==> src/rtl/accumulator_arbiter.sv <==
// accumulator_arbiter: shares one accumulator between N_REQ requester streams.
// Whole packets (up to the eot beat) are granted without interleaving. Each started
// packet pushes its owner index into a tag FIFO. Accumulator results are routed back
// to the owner at the FIFO head.
// Optional build macro: ACCUMULATOR_ARBITER_FIXED_PRIO_EN selects fixed priority
// (lowest index wins). When it is left undefined, round-robin arbitration is used.

// Protocol checker: a result must never arrive while no packet is outstanding.
module accumulator_arbiter_chk (
   input logic clk,
   input logic rst,
   input logic res_valid_i,
   input logic fifo_empty
);
   a_no_result_when_empty: assert property (
      @(posedge clk) disable iff (rst) !(res_valid_i && fifo_empty));
endmodule

module accumulator_arbiter #(
   parameter int N_REQ     = 2,
   parameter int W_DATA    = 16,
   parameter int TAG_DEPTH = 4
) (
   input  logic                            clk,
   input  logic                            rst,
   input  logic [N_REQ-1:0]                req_valid,
   output logic [N_REQ-1:0]                req_ready,
   input  logic [N_REQ*(2*W_DATA+1)-1:0]   req_data,
   output logic                            acc_valid,
   input  logic                            acc_ready,
   output logic [2*W_DATA:0]               acc_data,
   input  logic                            res_valid_i,
   output logic                            res_ready_o,
   input  logic [W_DATA-1:0]               res_data_i,
   output logic [N_REQ-1:0]                res_valid,
   input  logic [N_REQ-1:0]                res_ready,
   output logic [W_DATA-1:0]               res_data
);
   localparam int BEAT_W = 2*W_DATA + 1;
   localparam int IDX_W  = (N_REQ > 1) ? $clog2(N_REQ) : 1;
   localparam int AW     = $clog2(TAG_DEPTH);

   typedef enum logic {ST_IDLE = 1'b0, ST_LOCKED = 1'b1} state_t;

   state_t            state_q, state_d;
   logic [IDX_W-1:0]  owner_q, owner_d;
   logic [IDX_W-1:0]  rr_ptr_q;
   logic [IDX_W-1:0]  tag_mem_q [TAG_DEPTH];
   logic [AW-1:0]     wr_ptr_q, rd_ptr_q;
   logic [AW:0]       count_q;

   logic [IDX_W:0]    pick_s;
   logic [IDX_W-1:0]  grant_s, sel_s, head_s;
   logic              grant_found_s, sel_en_s;
   logic              beat_hs_s, beat_eot_s, push_s, pop_s;
   logic              fifo_full_s, fifo_empty_s;

   // First valid requester at or after ptr (cyclic); returns {found, index}.
   function automatic logic [IDX_W:0] rr_pick(input logic [N_REQ-1:0] valid,
                                               input logic [IDX_W-1:0] ptr);
      logic [IDX_W:0] res;
      int             cand;
      res = '0;
      for (int i = N_REQ-1; i >= 0; i--) begin
         cand = int'(ptr) + i;
         if (cand >= N_REQ) begin
            cand = cand - N_REQ;
         end else begin
            cand = cand;
         end
         if (valid[IDX_W'(cand)]) begin
            res = {1'b1, IDX_W'(cand)};
         end else begin
            res = res;
         end
      end
      return res;
   endfunction

   assign fifo_full_s  = (count_q == (AW+1)'(TAG_DEPTH));
   assign fifo_empty_s = (count_q == (AW+1)'(0));
   assign head_s       = tag_mem_q[rd_ptr_q];

   assign pick_s        = rr_pick(req_valid, rr_ptr_q);
   assign grant_found_s = pick_s[IDX_W];
   assign grant_s       = pick_s[IDX_W-1:0];

`ifdef ACCUMULATOR_ARBITER_FIXED_PRIO_EN
   // Fixed priority: scanning always starts at requester 0.
   assign rr_ptr_q = '0;
`else
   logic [IDX_W-1:0] rr_ptr_d;

   // Next round-robin pointer: one past the owner of the packet that just ended.
   always_comb begin
      rr_ptr_d = rr_ptr_q;
      if (beat_hs_s && beat_eot_s) begin
         if (sel_s == IDX_W'(N_REQ-1)) begin
            rr_ptr_d = '0;
         end else begin
            rr_ptr_d = sel_s + IDX_W'(1);
         end
      end else begin
         rr_ptr_d = rr_ptr_q;
      end
   end

   // Round-robin pointer register.
   always_ff @(posedge clk) begin
      if (rst) begin
         rr_ptr_q <= '0;
      end else begin
         rr_ptr_q <= rr_ptr_d;
      end
   end
`endif

   // Packet FSM next state plus the combinational forward of the selected requester.
   always_comb begin
      state_d  = state_q;
      owner_d  = owner_q;
      sel_s    = owner_q;
      sel_en_s = 1'b0;
      case (state_q)
         ST_IDLE: begin
            if (!fifo_full_s && grant_found_s) begin
               sel_s    = grant_s;
               sel_en_s = 1'b1;
            end else begin
               sel_s    = owner_q;
               sel_en_s = 1'b0;
            end
         end
         ST_LOCKED: begin
            sel_s    = owner_q;
            sel_en_s = 1'b1;
         end
         default: begin
            sel_s    = owner_q;
            sel_en_s = 1'b0;
         end
      endcase
      acc_valid  = sel_en_s & req_valid[sel_s];
      acc_data   = req_data[int'(sel_s)*BEAT_W +: BEAT_W];
      req_ready  = sel_en_s ? (N_REQ'(acc_ready) << sel_s) : '0;
      beat_hs_s  = acc_valid & acc_ready;
      beat_eot_s = acc_data[BEAT_W-1];
      push_s     = beat_hs_s & (state_q == ST_IDLE);
      if (beat_hs_s) begin
         if (beat_eot_s) begin
            state_d = ST_IDLE;
         end else begin
            state_d = ST_LOCKED;
            owner_d = sel_s;
         end
      end else begin
         state_d = state_q;
      end
   end

   // FSM state and packet owner registers.
   always_ff @(posedge clk) begin
      if (rst) begin
         state_q <= ST_IDLE;
         owner_q <= '0;
      end else begin
         state_q <= state_d;
         owner_q <= owner_d;
      end
   end

   // Result routing: only the head owner sees the result, and only while a tag is queued.
   always_comb begin
      res_data    = res_data_i;
      res_valid   = '0;
      res_ready_o = 1'b0;
      if (!fifo_empty_s) begin
         res_valid   = N_REQ'(res_valid_i) << head_s;
         res_ready_o = res_ready[head_s];
      end else begin
         res_valid   = '0;
         res_ready_o = 1'b0;
      end
      pop_s = res_valid_i & res_ready_o;
   end

   // Tag storage; entries are only read while the count says they are valid.
   always_ff @(posedge clk) begin
      if (push_s) begin
         tag_mem_q[wr_ptr_q] <= sel_s;
      end
   end

   // Tag FIFO pointers and occupancy; a push and pop in the same cycle leave count alone.
   always_ff @(posedge clk) begin
      if (rst) begin
         wr_ptr_q <= '0;
         rd_ptr_q <= '0;
         count_q  <= '0;
      end else begin
         if (push_s) begin
            wr_ptr_q <= wr_ptr_q + AW'(1);
         end
         if (pop_s) begin
            rd_ptr_q <= rd_ptr_q + AW'(1);
         end
         case ({push_s, pop_s})
            2'b10:   count_q <= count_q + (AW+1)'(1);
            2'b01:   count_q <= count_q - (AW+1)'(1);
            default: count_q <= count_q;
         endcase
      end
   end

   accumulator_arbiter_chk u_chk (
      .clk         (clk),
      .rst         (rst),
      .res_valid_i (res_valid_i),
      .fifo_empty  (fifo_empty_s)
   );
endmodule

==> config.mk <==
export PLATFORM = ihp-sg13g2
export DESIGN_NAME = accumulator_arbiter
export DESIGN_NICKNAME = d
export VERILOG_FILES = /design/src/rtl/accumulator_arbiter.sv
export SDC_FILE = /design/constraint.sdc
export NUM_CORES = 1
export LEC_CHECK = 0
export ABC_CLOCK_PERIOD_IN_PS = 1800
export BUFFER_PORTS_ARGS = -buffer_cell sg13g2_buf_2
export CORE_AREA = 18 18 102 97
export DETAILED_ROUTE_END_ITERATION = 8
export DIE_AREA = 0 0 120 115
export GPL_ROUTABILITY_DRIVEN = 0
export MAX_ROUTING_LAYER = Metal4
export PLACE_DENSITY = 0.84
export SYNTH_ARGS = -nofsm -noshare
export SYNTH_HDL_FRONTEND = slang
export SYNTH_SLANG_ARGS = --single-unit
==> constraint.sdc <==
create_clock -name clk -period 1.8 [get_ports clk]
set_clock_uncertainty 0.1 [all_clocks]
set_input_delay 0.09 -clock clk [delete_from_list [all_inputs] [get_ports clk]]
set_output_delay 0.09 -clock clk [all_outputs]
set_load 0.01 [all_outputs]
==> impl_metrics.csv, run 1 <==
group,metric,value,unit
sta,hold_ws,0.00541,ns
finish,most_frequent_standard_cell_in_the_layout_excluding_fill_and_tap_cells,"sg13g2_buf_2",
clock_tree,tritoncts.num_buffers,5,
synth,synthesis.area_per_instance,15.6,um^2
clock_tree,insertion_delay,0.18,ns
sta,timing.final.crit_share,90.3,%
setup_path,crit_path_max_fo,8,
setup_path,timing.setup.critical_path_class,"flop to output port",
floorplan,rows,20,
floorplan,boundaryPins,145,
grt,groute.usage.overall,9.66,%
synth,synth.cell_area,2680,um^2
synth,synth_top_cell_area_share,29.2,%
clock_tree,number_of_buffers_inserted_to_repair_setup_after_cts,0,
flow_run,maxCapViolCount,0,
power_and_ir_drop,p_total,984,uW
power_and_ir_drop,irDropWorstVdd,2600,uV
route,detail_route.iter0.violations,87,
grt,grt_pass1_vias,1517,
setup_path,setup.reg_to_reg.worst_slack,0.42,ns
placed_design,dp_hpwl,6.36,mm
clock_tree,count_of_hold_fix_buffers_inserted_at_cts,1,
sta,slew-limit-headroom,89.4,%
grt,first_pass_grt_wire_length,10.4,mm
sta,fin_tns_setup,0,ns
min_path,class_of_the_worst_hold_path,"primary input to flop",
finish,commonest_non_fill_non_tap_cells_in_the_layout,"113 x sg13g2_buf_2, 39 x sg13g2_mux2_1, 16 x sg13g2_dfrbpq_1, 16 x sg13g2_tiehi, 10 x sg13g2_inv_1",
clock_tree,max-clock-path-buffers,2,
sta,worst-slew-pin-transition,0.266,ns
setup_path,critPathSlowestCell,"sg13g2_dfrbpq_1",
placed_design,dp_slack,0.375,ns
setup_path,reg2regPathDepth,6,
sta,final_setup_violations,0,
clock_tree,clock_sink_count,16,
finish,drive_gt1_share,43.0,%
synth,synth.area.mux_share,28.5,%
synth,synth.yosys.warnings,1,
sta,hold_viol_final,0,
synth,synth_cell_type_count,32,
clock_tree,htreeDepth,2,
route,remaining_drcs,0,
sta,fanout_violations,0,
synth,synth_seq_cells,16,
setup_path,max_stage_delay,0.22,ns
synth,syn-instance-count,172,
route,drt_pre_antenna_iters,4,
floorplan,n_tap_cell,0,
clock_tree,post_cts.resized_instances,0,
floorplan,initial_standard_cell_utilization_of_the_core,42.5,%
synth,synthDominantAreaCellType,"sg13g2_dfrbpq_1",
synth,synth_simple_gate_area_share,20.0,%
route,drt-vias-per-instance,5.24,
synth,sequential_area_share_after_synthesis,29.2,%
finish,antennaDiodeCount,0,
floorplan,chipWidth,120,um
setup_path,worst_ep_arrival_time,1.44,ns
outcome,status,"completed",
setup_path,start_kind,"flop",
synth,yosys-top-cells-area,"sg13g2_dfrbpq_1 29%, sg13g2_mux2_1 26%, sg13g2_buf_8 5.3%, sg13g2_buf_1 4.6%, sg13g2_nor2_1 2.4%",
synth,synth_comb_area_leader,"multiplexers",
clock_tree,ctsRootBufferMaster,"sg13g2_buf_4",
synth,yosys_most_used_dff,"sg13g2_dfrbpq_1",
setup_path,worstPathRequired,1.61,ns
sta,finalWorstSetupSlack,0.174,ns
grt,grt_start_max_net_pins,9,
route,final_antenna_net_count,0,
sta,maxClockFrequency,615,MHz
grt,number_of_antenna_violations_at_the_first_check_in_global_routing,0,
synth,synth_compound_area_share,8.45,%
setup_path,setup.worst_path.end_class,"output port",
clock_tree,reg_clk_slew_reported_paths,0.04,ns
min_path,min_delay_path_depth,3,
floorplan,core,6310,um^2
finish,layout.nets,383,
route,routed_wirelength,7.16,mm
power_and_ir_drop,cellPowerDensity,265,nW/um^2
sta,finalCriticalPeriod,1.63,ns
route,post_drt_wl_per_cell,24.6,um
sta,rsz_0062_raised_after_global_routing,"no",
grt,remaining_global_route_overflow,0,
route,dr_total_vias,1525,
setup_path,critical_path.cell_chain,"nand2b_1 -> a21oi_2 -> mux2_1 -> buf_2 -> buf_4 -> mux2_1 -> buf_2",
floorplan,floorplan.die_area,13800,um^2
synth,yosys.area_share.xor_xnor,1.62,%
clock_tree,cts_tree,"built",
finish,fillers,350,
placed_design,portBuffers,112,
power_and_ir_drop,power.leakage,0.186,uW
sta,pins_over_slew_limit,0,
floorplan,die_y,115,um
finish,layout_overhead_on_the_synthesized_area,38.1,%
-- routing by layer --
layer | vias to the layer above | wire length [um] | global-route usage, %
Metal5 | - | 0 | -
Metal4 | 0 | 85 | 0.0713
Metal3 | 28 | 3050 | 9.94
Metal2 | 670 | 4030 | 18.9
Metal1 | 827 | - | -
-- power breakdown --
part,switching (uW),internal (uW)
Clock,76.3,101
Sequential,13.9,512
Combinational,128,152
Total,218,766
-- stage by stage --
step | cells | utilization, % | instance area (um^2)
after global routing | 291 | 58.7 | 3710
after CTS | 291 | 58.7 | 3710
after detailed placement | 285 | 57.3 | 3620
after floorplan | 187 | - | 2790
final | 291 | 58.7 | 3710
after global placement | 285 | 57.3 | 3620
-- synth_stat cells (2+ instances only) --
cell type	instances
sg13g2_mux2_1	39
sg13g2_buf_1	17
sg13g2_dfrbpq_1	16
sg13g2_inv_1	10
sg13g2_nor2_1	9
sg13g2_nand2_1	7
sg13g2_nand3_1	7
sg13g2_nor3_1	7
sg13g2_o21ai_1	7
sg13g2_a21oi_1	6
sg13g2_buf_8	6
sg13g2_and2_1	5
sg13g2_a21o_1	4
sg13g2_nand2b_1	4
sg13g2_a221oi_1	3
sg13g2_nand3b_1	3
sg13g2_nand4_1	2
sg13g2_nor2_2	2
sg13g2_nor2b_1	2
sg13g2_nor4_1	2
sg13g2_or2_1	2
sg13g2_xor2_1	2
-- critical path, delay by kind of cell, from the launching register on --
family | cells | cell delay [ns]
buffers and inverters | 3 | 0.41
AO/OA/AOI/OAI | 1 | 0.11
flip-flops | 1 | 0.22
AND/OR/NAND/NOR | 1 | 0.13
multiplexers | 2 | 0.38
-- cell type report --
| type | count | area, um^2 | area share (%) |
|---|---|---|---|
| sequential | 16 | 784 | 21.1 |
| timing repair buffer | 122 | 1110 | 29.9 |
| inverter | 10 | 54.4 | 1.47 |
| multi-input combinational | 122 | 1570 | 42.4 |
| tie | 16 | 116 | 3.13 |
| clock buffer | 5 | 72.6 | 1.96 |
-- worst paths after layout --
| check | end | from |
|---|---|---|
| setup / recovery | acc_data[7] | state_q |
| hold / removal | rr_ptr_q | req_data[32] |
| setup reg to reg | count_q[0] | flop |
| hold reg to reg | tag_mem_q[2] | tag_mem_q[2] |
-- cells by family (layout without fill, tap and decap cells) --
group | count (synthesis) | in the layout
AND/OR/NAND/NOR | 57 | 57
multiplexers | 41 | 41
buffers and inverters | 33 | 137
AO/OA/AOI/OAI | 21 | 21
flip-flops | 16 | 16
XOR/XNOR | 3 | 3
other | 1 | 16
Power figures use the tool's default switching activity.
==> run 2: changes to the inputs <==
==> constraint.sdc (replaced) <==
create_clock -name clk -period 1.8 [get_ports clk]
set_clock_uncertainty 0.1 [all_clocks]
set_input_delay 0.36 -clock clk [delete_from_list [all_inputs] [get_ports clk]]
set_output_delay 0.36 -clock clk [all_outputs]
set_load 0.01 [all_outputs]
==> run 2 against run 1 <==
  * Sequential power barely moved
  * Wire length rose by 0.66%
  * Via count up 0.98%
  * Critical endpoint is now acc_data[32]
  * Clock power increased by 4%
  * Final area grew 2.3%
  * Clock-buffer cell count unchanged
  * Power increased by 1.5%
==> impl_metrics.csv, run 2 (synthesized netlist as in run 1, its figures left out) <==
group,metric,value,unit
setup_path,worstPathRequired,1.34,ns
floorplan,initial_standard_cell_utilization_of_the_core,42.5,%
route,routed_wirelength,7.21,mm
min_path,class_of_the_worst_hold_path,"flop to flop",
flow_run,maxCapViolCount,0,
min_path,min_delay_path_depth,1,
sta,fanout_violations,0,
route,drt_pre_antenna_iters,4,
clock_tree,ctsRootBufferMaster,"sg13g2_buf_4",
grt,groute.usage.overall,9.86,%
setup_path,cpLargestDelayFamily,"multiplexers",
setup_path,critical_path_buf_inv_count,3,
clock_tree,cts_tree,"built",
route,post_drt_wl_per_cell,24.3,um
route,detail_route.iter0.violations,73,
setup_path,crit_path_max_fo,6,
finish,commonest_non_fill_non_tap_cells_in_the_layout,"114 x sg13g2_buf_2, 39 x sg13g2_mux2_1, 16 x sg13g2_tiehi",
setup_path,start_kind,"flop",
route,final_antenna_net_count,0,
clock_tree,clock_sink_count,16,
min_path,worstHoldStart,"tag_mem_q[3]",
outcome,status,"completed",
setup_path,timing.rr.end,"rd_ptr_q[1]",
clock_tree,htreeDepth,2,
sta,final_setup_violations,0,
min_path,worstHoldEndpoint,"tag_mem_q[3]",
grt,grt_start_max_net_pins,9,
setup_path,setup.worst_path.end_class,"output port",
sta,fin_tns_setup,0,ns
finish,most_frequent_standard_cell_in_the_layout_excluding_fill_and_tap_cells,"sg13g2_buf_2",
sta,timing.final.crit_share,96.5,%
setup_path,worst_ep_arrival_time,1.28,ns
finish,layout.core_utilization,60.0,%
sta,worst-slew-pin-transition,0.154,ns
finish,drive_gt1_share,44.4,%
setup_path,critical_path.cell_chain,"nand2b_2 -> a21oi_2 -> mux2_1 -> buf_1 -> buf_1 -> mux2_1 -> buf_2",
setup_path,critPathSlowestCell,"sg13g2_dfrbpq_2",
power_and_ir_drop,power.leakage,0.183,uW
floorplan,chipWidth,120,um
placed_design,portBuffers,112,
setup_path,max_stage_delay,0.21,ns
finish,fillers,341,
power_and_ir_drop,cellPowerDensity,264,nW/um^2
grt,first_pass_grt_wire_length,10.7,mm
clock_tree,reg_clk_slew_reported_paths,0.04,ns
sta,hold_ws,0.217,ns
clock_tree,tritoncts.num_buffers,5,
floorplan,n_tap_cell,0,
finish,layout.nets,389,
floorplan,rows,20,
grt,number_of_antenna_violations_at_the_first_check_in_global_routing,0,
floorplan,boundaryPins,145,
sta,pins_over_slew_limit,0,
sta,hold_viol_final,0,
finish,layout_overhead_on_the_synthesized_area,41.2,%
sta,slew-limit-headroom,93.9,%
clock_tree,count_of_hold_fix_buffers_inserted_at_cts,0,
floorplan,floorplan.die_area,13800,um^2
route,dr_total_vias,1540,
power_and_ir_drop,irDropWorstVdd,2260,uV
sta,finalCriticalPeriod,1.74,ns
route,remaining_drcs,0,
placed_design,dp_hpwl,6.26,mm
finish,antennaDiodeCount,0,
setup_path,setup.reg_to_reg.worst_slack,0.47,ns
grt,remaining_global_route_overflow,0,
setup_path,timing.setup.critical_path_class,"flop to output port",
floorplan,die_y,115,um
grt,grt_pass1_vias,1645,
clock_tree,insertion_delay,0.18,ns
setup_path,reg2regPathDepth,6,
sta,maxClockFrequency,576,MHz
route,drt-vias-per-instance,5.19,
floorplan,core,6310,um^2
clock_tree,max-clock-path-buffers,2,
-- run 2: how the worst max path moves through the flow --
stage | end | start | slack (ns) | depth (start not counted)
floorplan | acc_data[10] | req_valid[0] | 0.30 | 6
global placement | acc_data[10] | req_valid[0] | 0.07 | 8
detailed placement | acc_data[19] | req_valid[0] | 0.03 | 8
CTS | acc_data[19] | state_q | -0.01 | 7
global route | acc_data[32] | state_q | -0.02 | 7
finish | acc_data[32] | state_q | 0.06 | 7
-- run 2: layer usage --
layer | routed length [um] | track usage, %
Metal2 | 3990 | 18.2
Metal5 | 0 | -
Metal4 | 66 | 0.0713
Metal3 | 3150 | 10.9
-- run 2: where the power goes --
part / internal (uW) / total, uW / switching, uW
Combinational: 157 / 286 / 129
Clock: 102 / 185 / 82.8
Sequential: 513 / 528 / 14.6
-- run 2: area by class of cell --
| class | instances | area, um^2 | share of cell area [%] |
|---|---|---|---|
| Clock buffer | 5 | 72.6 | 1.91 |
| Timing Repair Buffer | 128 | 1180 | 31.0 |
| Inverter | 10 | 54.4 | 1.44 |
| Sequential cell | 16 | 787 | 20.8 |
| Tie cell | 16 | 116 | 3.06 |
| Multi-Input combinational cell | 122 | 1580 | 41.8 |
-- run 2: through the flow --
step                      instance area [um^2]  cells  worst slack (ns)  power, uW
final                                     3790    297            0.0627        999
after CTS                                 3720    293           -0.0127       1000
after global routing                      3790    297           -0.0158       1050
after floorplan                           2790    187             0.302        702
after detailed placement                  3650    288            0.0284        810
after global placement                    3650    288            0.0716        803
-- run 2: worst reg2reg max path: stages, from the launching register on --
cell             delay [ns]
sg13g2_dfrbpq_1        0.20
sg13g2_mux4_1          0.26
sg13g2_mux2_2          0.21
sg13g2_buf_1           0.11
sg13g2_nand4_1         0.13
sg13g2_xor2_1          0.12
sg13g2_nor2_1          0.07
-- run 2: what timing repair did --
action,in CTS,in global routing
cloned,0,0
setup buffers,0,4
gates resized for setup,1,8
endpoints found under the setup margin,7,33
==> run 3: changes to the inputs <==
ABC_CLOCK_PERIOD_IN_PS = 1700   (was 1800)
CORE_AREA = 18 18 105 99   (was 18 18 102 97)
DIE_AREA = 0 0 123 117   (was 0 0 120 115)
PLACE_DENSITY = 0.79   (was 0.84)
clock period = 1.7 ns   (was 1.8 ns; I/O delays follow)
==> run 3 against run 2 <==
  * Clock power rose by 5%
  * Critical path depth did not move
  * Non-clock buffer count rose by 2
  * Critical path type unchanged
  * Worst setup slack got worse by 0.030 ns
==> impl_metrics.csv, run 3 (synthesized netlist as in run 1, its figures left out) <==
group,metric,value,unit
sta,finalWorstSetupSlack,0.0326,ns
setup_path,start_kind,"flop",
floorplan,core,6860,um^2
route,drt-vias-per-instance,5.37,
finish,most_frequent_standard_cell_in_the_layout_excluding_fill_and_tap_cells,"sg13g2_buf_2",
setup_path,worst_ep_arrival_time,1.23,ns
setup_path,setup.worst_path.end_class,"output port",
sta,fanout_violations,0,
clock_tree,max-clock-path-buffers,2,
route,detail_route.iter0.violations,76,
floorplan,die_y,117,um
grt,groute.usage.overall,9.85,%
setup_path,worstPathRequired,1.26,ns
power_and_ir_drop,power.leakage,0.217,uW
power_and_ir_drop,irDropWorstVdd,2620,uV
route,remaining_drcs,0,
flow_run,maxCapViolCount,0,
power_and_ir_drop,cellPowerDensity,278,nW/um^2
floorplan,boundaryPins,145,
floorplan,n_tap_cell,0,
grt,number_of_antenna_violations_at_the_first_check_in_global_routing,0,
placed_design,dp_slack,0.0341,ns
route,final_antenna_net_count,0,
route,routed_wirelength,7.70,mm
setup_path,max_stage_delay,0.22,ns
setup_path,critPathSlowestCell,"sg13g2_mux2_2",
floorplan,floorplan.die_area,14400,um^2
finish,drive_gt1_share,44.8,%
setup_path,critical_path.cell_chain,"nand2b_1 -> a21oi_2 -> mux2_2 -> buf_8 -> buf_4 -> mux2_1 -> buf_2",
min_path,class_of_the_worst_hold_path,"flop to flop",
outcome,status,"completed",
finish,layout_overhead_on_the_synthesized_area,43.4,%
clock_tree,insertion_delay,0.18,ns
clock_tree,reg_clk_slew_reported_paths,0.04,ns
clock_tree,cts_tree,"built",
grt,grt_pass1_vias,1628,
finish,post_layout_nonfiller_instances,299,
sta,slew-limit-headroom,93.1,%
finish,fillers,379,
finish,commonest_non_fill_non_tap_cells_in_the_layout,"114 x sg13g2_buf_2, 38 x sg13g2_mux2_1, 16 x sg13g2_tiehi",
clock_tree,count_of_hold_fix_buffers_inserted_at_cts,0,
route,post_drt_wl_per_cell,25.7,um
finish,antennaDiodeCount,0,
setup_path,cpLargestDelayFamily,"multiplexers",
sta,timing.final.crit_share,98.1,%
finish,layout.nets,391,
placed_design,placed_cells,290,
sta,pins_over_slew_limit,0,
sta,hold_viol_final,0,
setup_path,crit_path_max_fo,6,
sta,worst-slew-pin-transition,0.174,ns
floorplan,initial_standard_cell_utilization_of_the_core,39.1,%
placed_design,dp_hpwl,6.71,mm
sta,fin_tns_setup,0,ns
clock_tree,clock_sink_count,16,
sta,maxClockFrequency,600,MHz
floorplan,rows,21,
sta,final_setup_violations,0,
clock_tree,ctsRootBufferMaster,"sg13g2_buf_4",
clock_tree,htreeDepth,2,
setup_path,setup.reg_to_reg.worst_slack,0.29,ns
clock_tree,tritoncts.num_buffers,5,
grt,first_pass_grt_wire_length,11.5,mm
setup_path,timing.setup.critical_path_class,"flop to output port",
grt,grt_start_max_net_pins,9,
setup_path,critical_path_buf_inv_count,3,
sta,finalCriticalPeriod,1.67,ns
floorplan,chipWidth,123,um
grt,remaining_global_route_overflow,0,
placed_design,portBuffers,112,
route,drt_pre_antenna_iters,4,
sta,hold_ws,0.218,ns
route,dr_total_vias,1605,
-- run 3: cell type report --
class | count | area, um^2 | area share (%)
clock buffer | 5 | 72.6 | 1.89
inverter | 10 | 54.4 | 1.41
multi-input combinational | 122 | 1580 | 41.1
sequential | 16 | 786 | 20.4
tie | 16 | 116 | 3.02
timing repair buffer | 130 | 1240 | 32.2
-- run 3: final timing paths --
check                                  start            to  cells past startpoint
worst max-delay path                 state_q  acc_data[29]                      7
worst max register to register          flop    count_q[0]                      6
worst min register to register  tag_mem_q[3]  tag_mem_q[3]                      1
worst min-delay path            tag_mem_q[3]  tag_mem_q[3]                      1
-- run 3: stage by stage --
step           power (uW)  util [%]  cell area (um^2)
4_1_cts              1060      54.6              3750
2_1_floorplan         743         -              2790
3_3_place_gp          857      53.5              3670
3_5_place_dp          866      53.5              3670
6_report             1070      56.1              3850
5_1_grt              1120      56.1              3850
-- run 3: repair_timing --
item / CTS / global route
setup buffers: 0 / 4
setup endpoints to repair: 1 / 31
pin swaps: 0 / 0
gates resized for setup: 1 / 12
cloned: 0 / 0
-- run 3: power by group --
group          internal (uW)  switching [uW]
sequential               542            11.8
combinational            173             146
clock                    108            87.1
-- run 3: per-layer routing --
metal,vias up,part of all wire [%],wire [um],global-route usage [%]
Metal5,-,0,0,-
Metal4,0,2.5,189,0.0654
Metal3,27,45,3470,11.3
Metal2,734,52,4030,17.7
Metal1,844,-,-,-
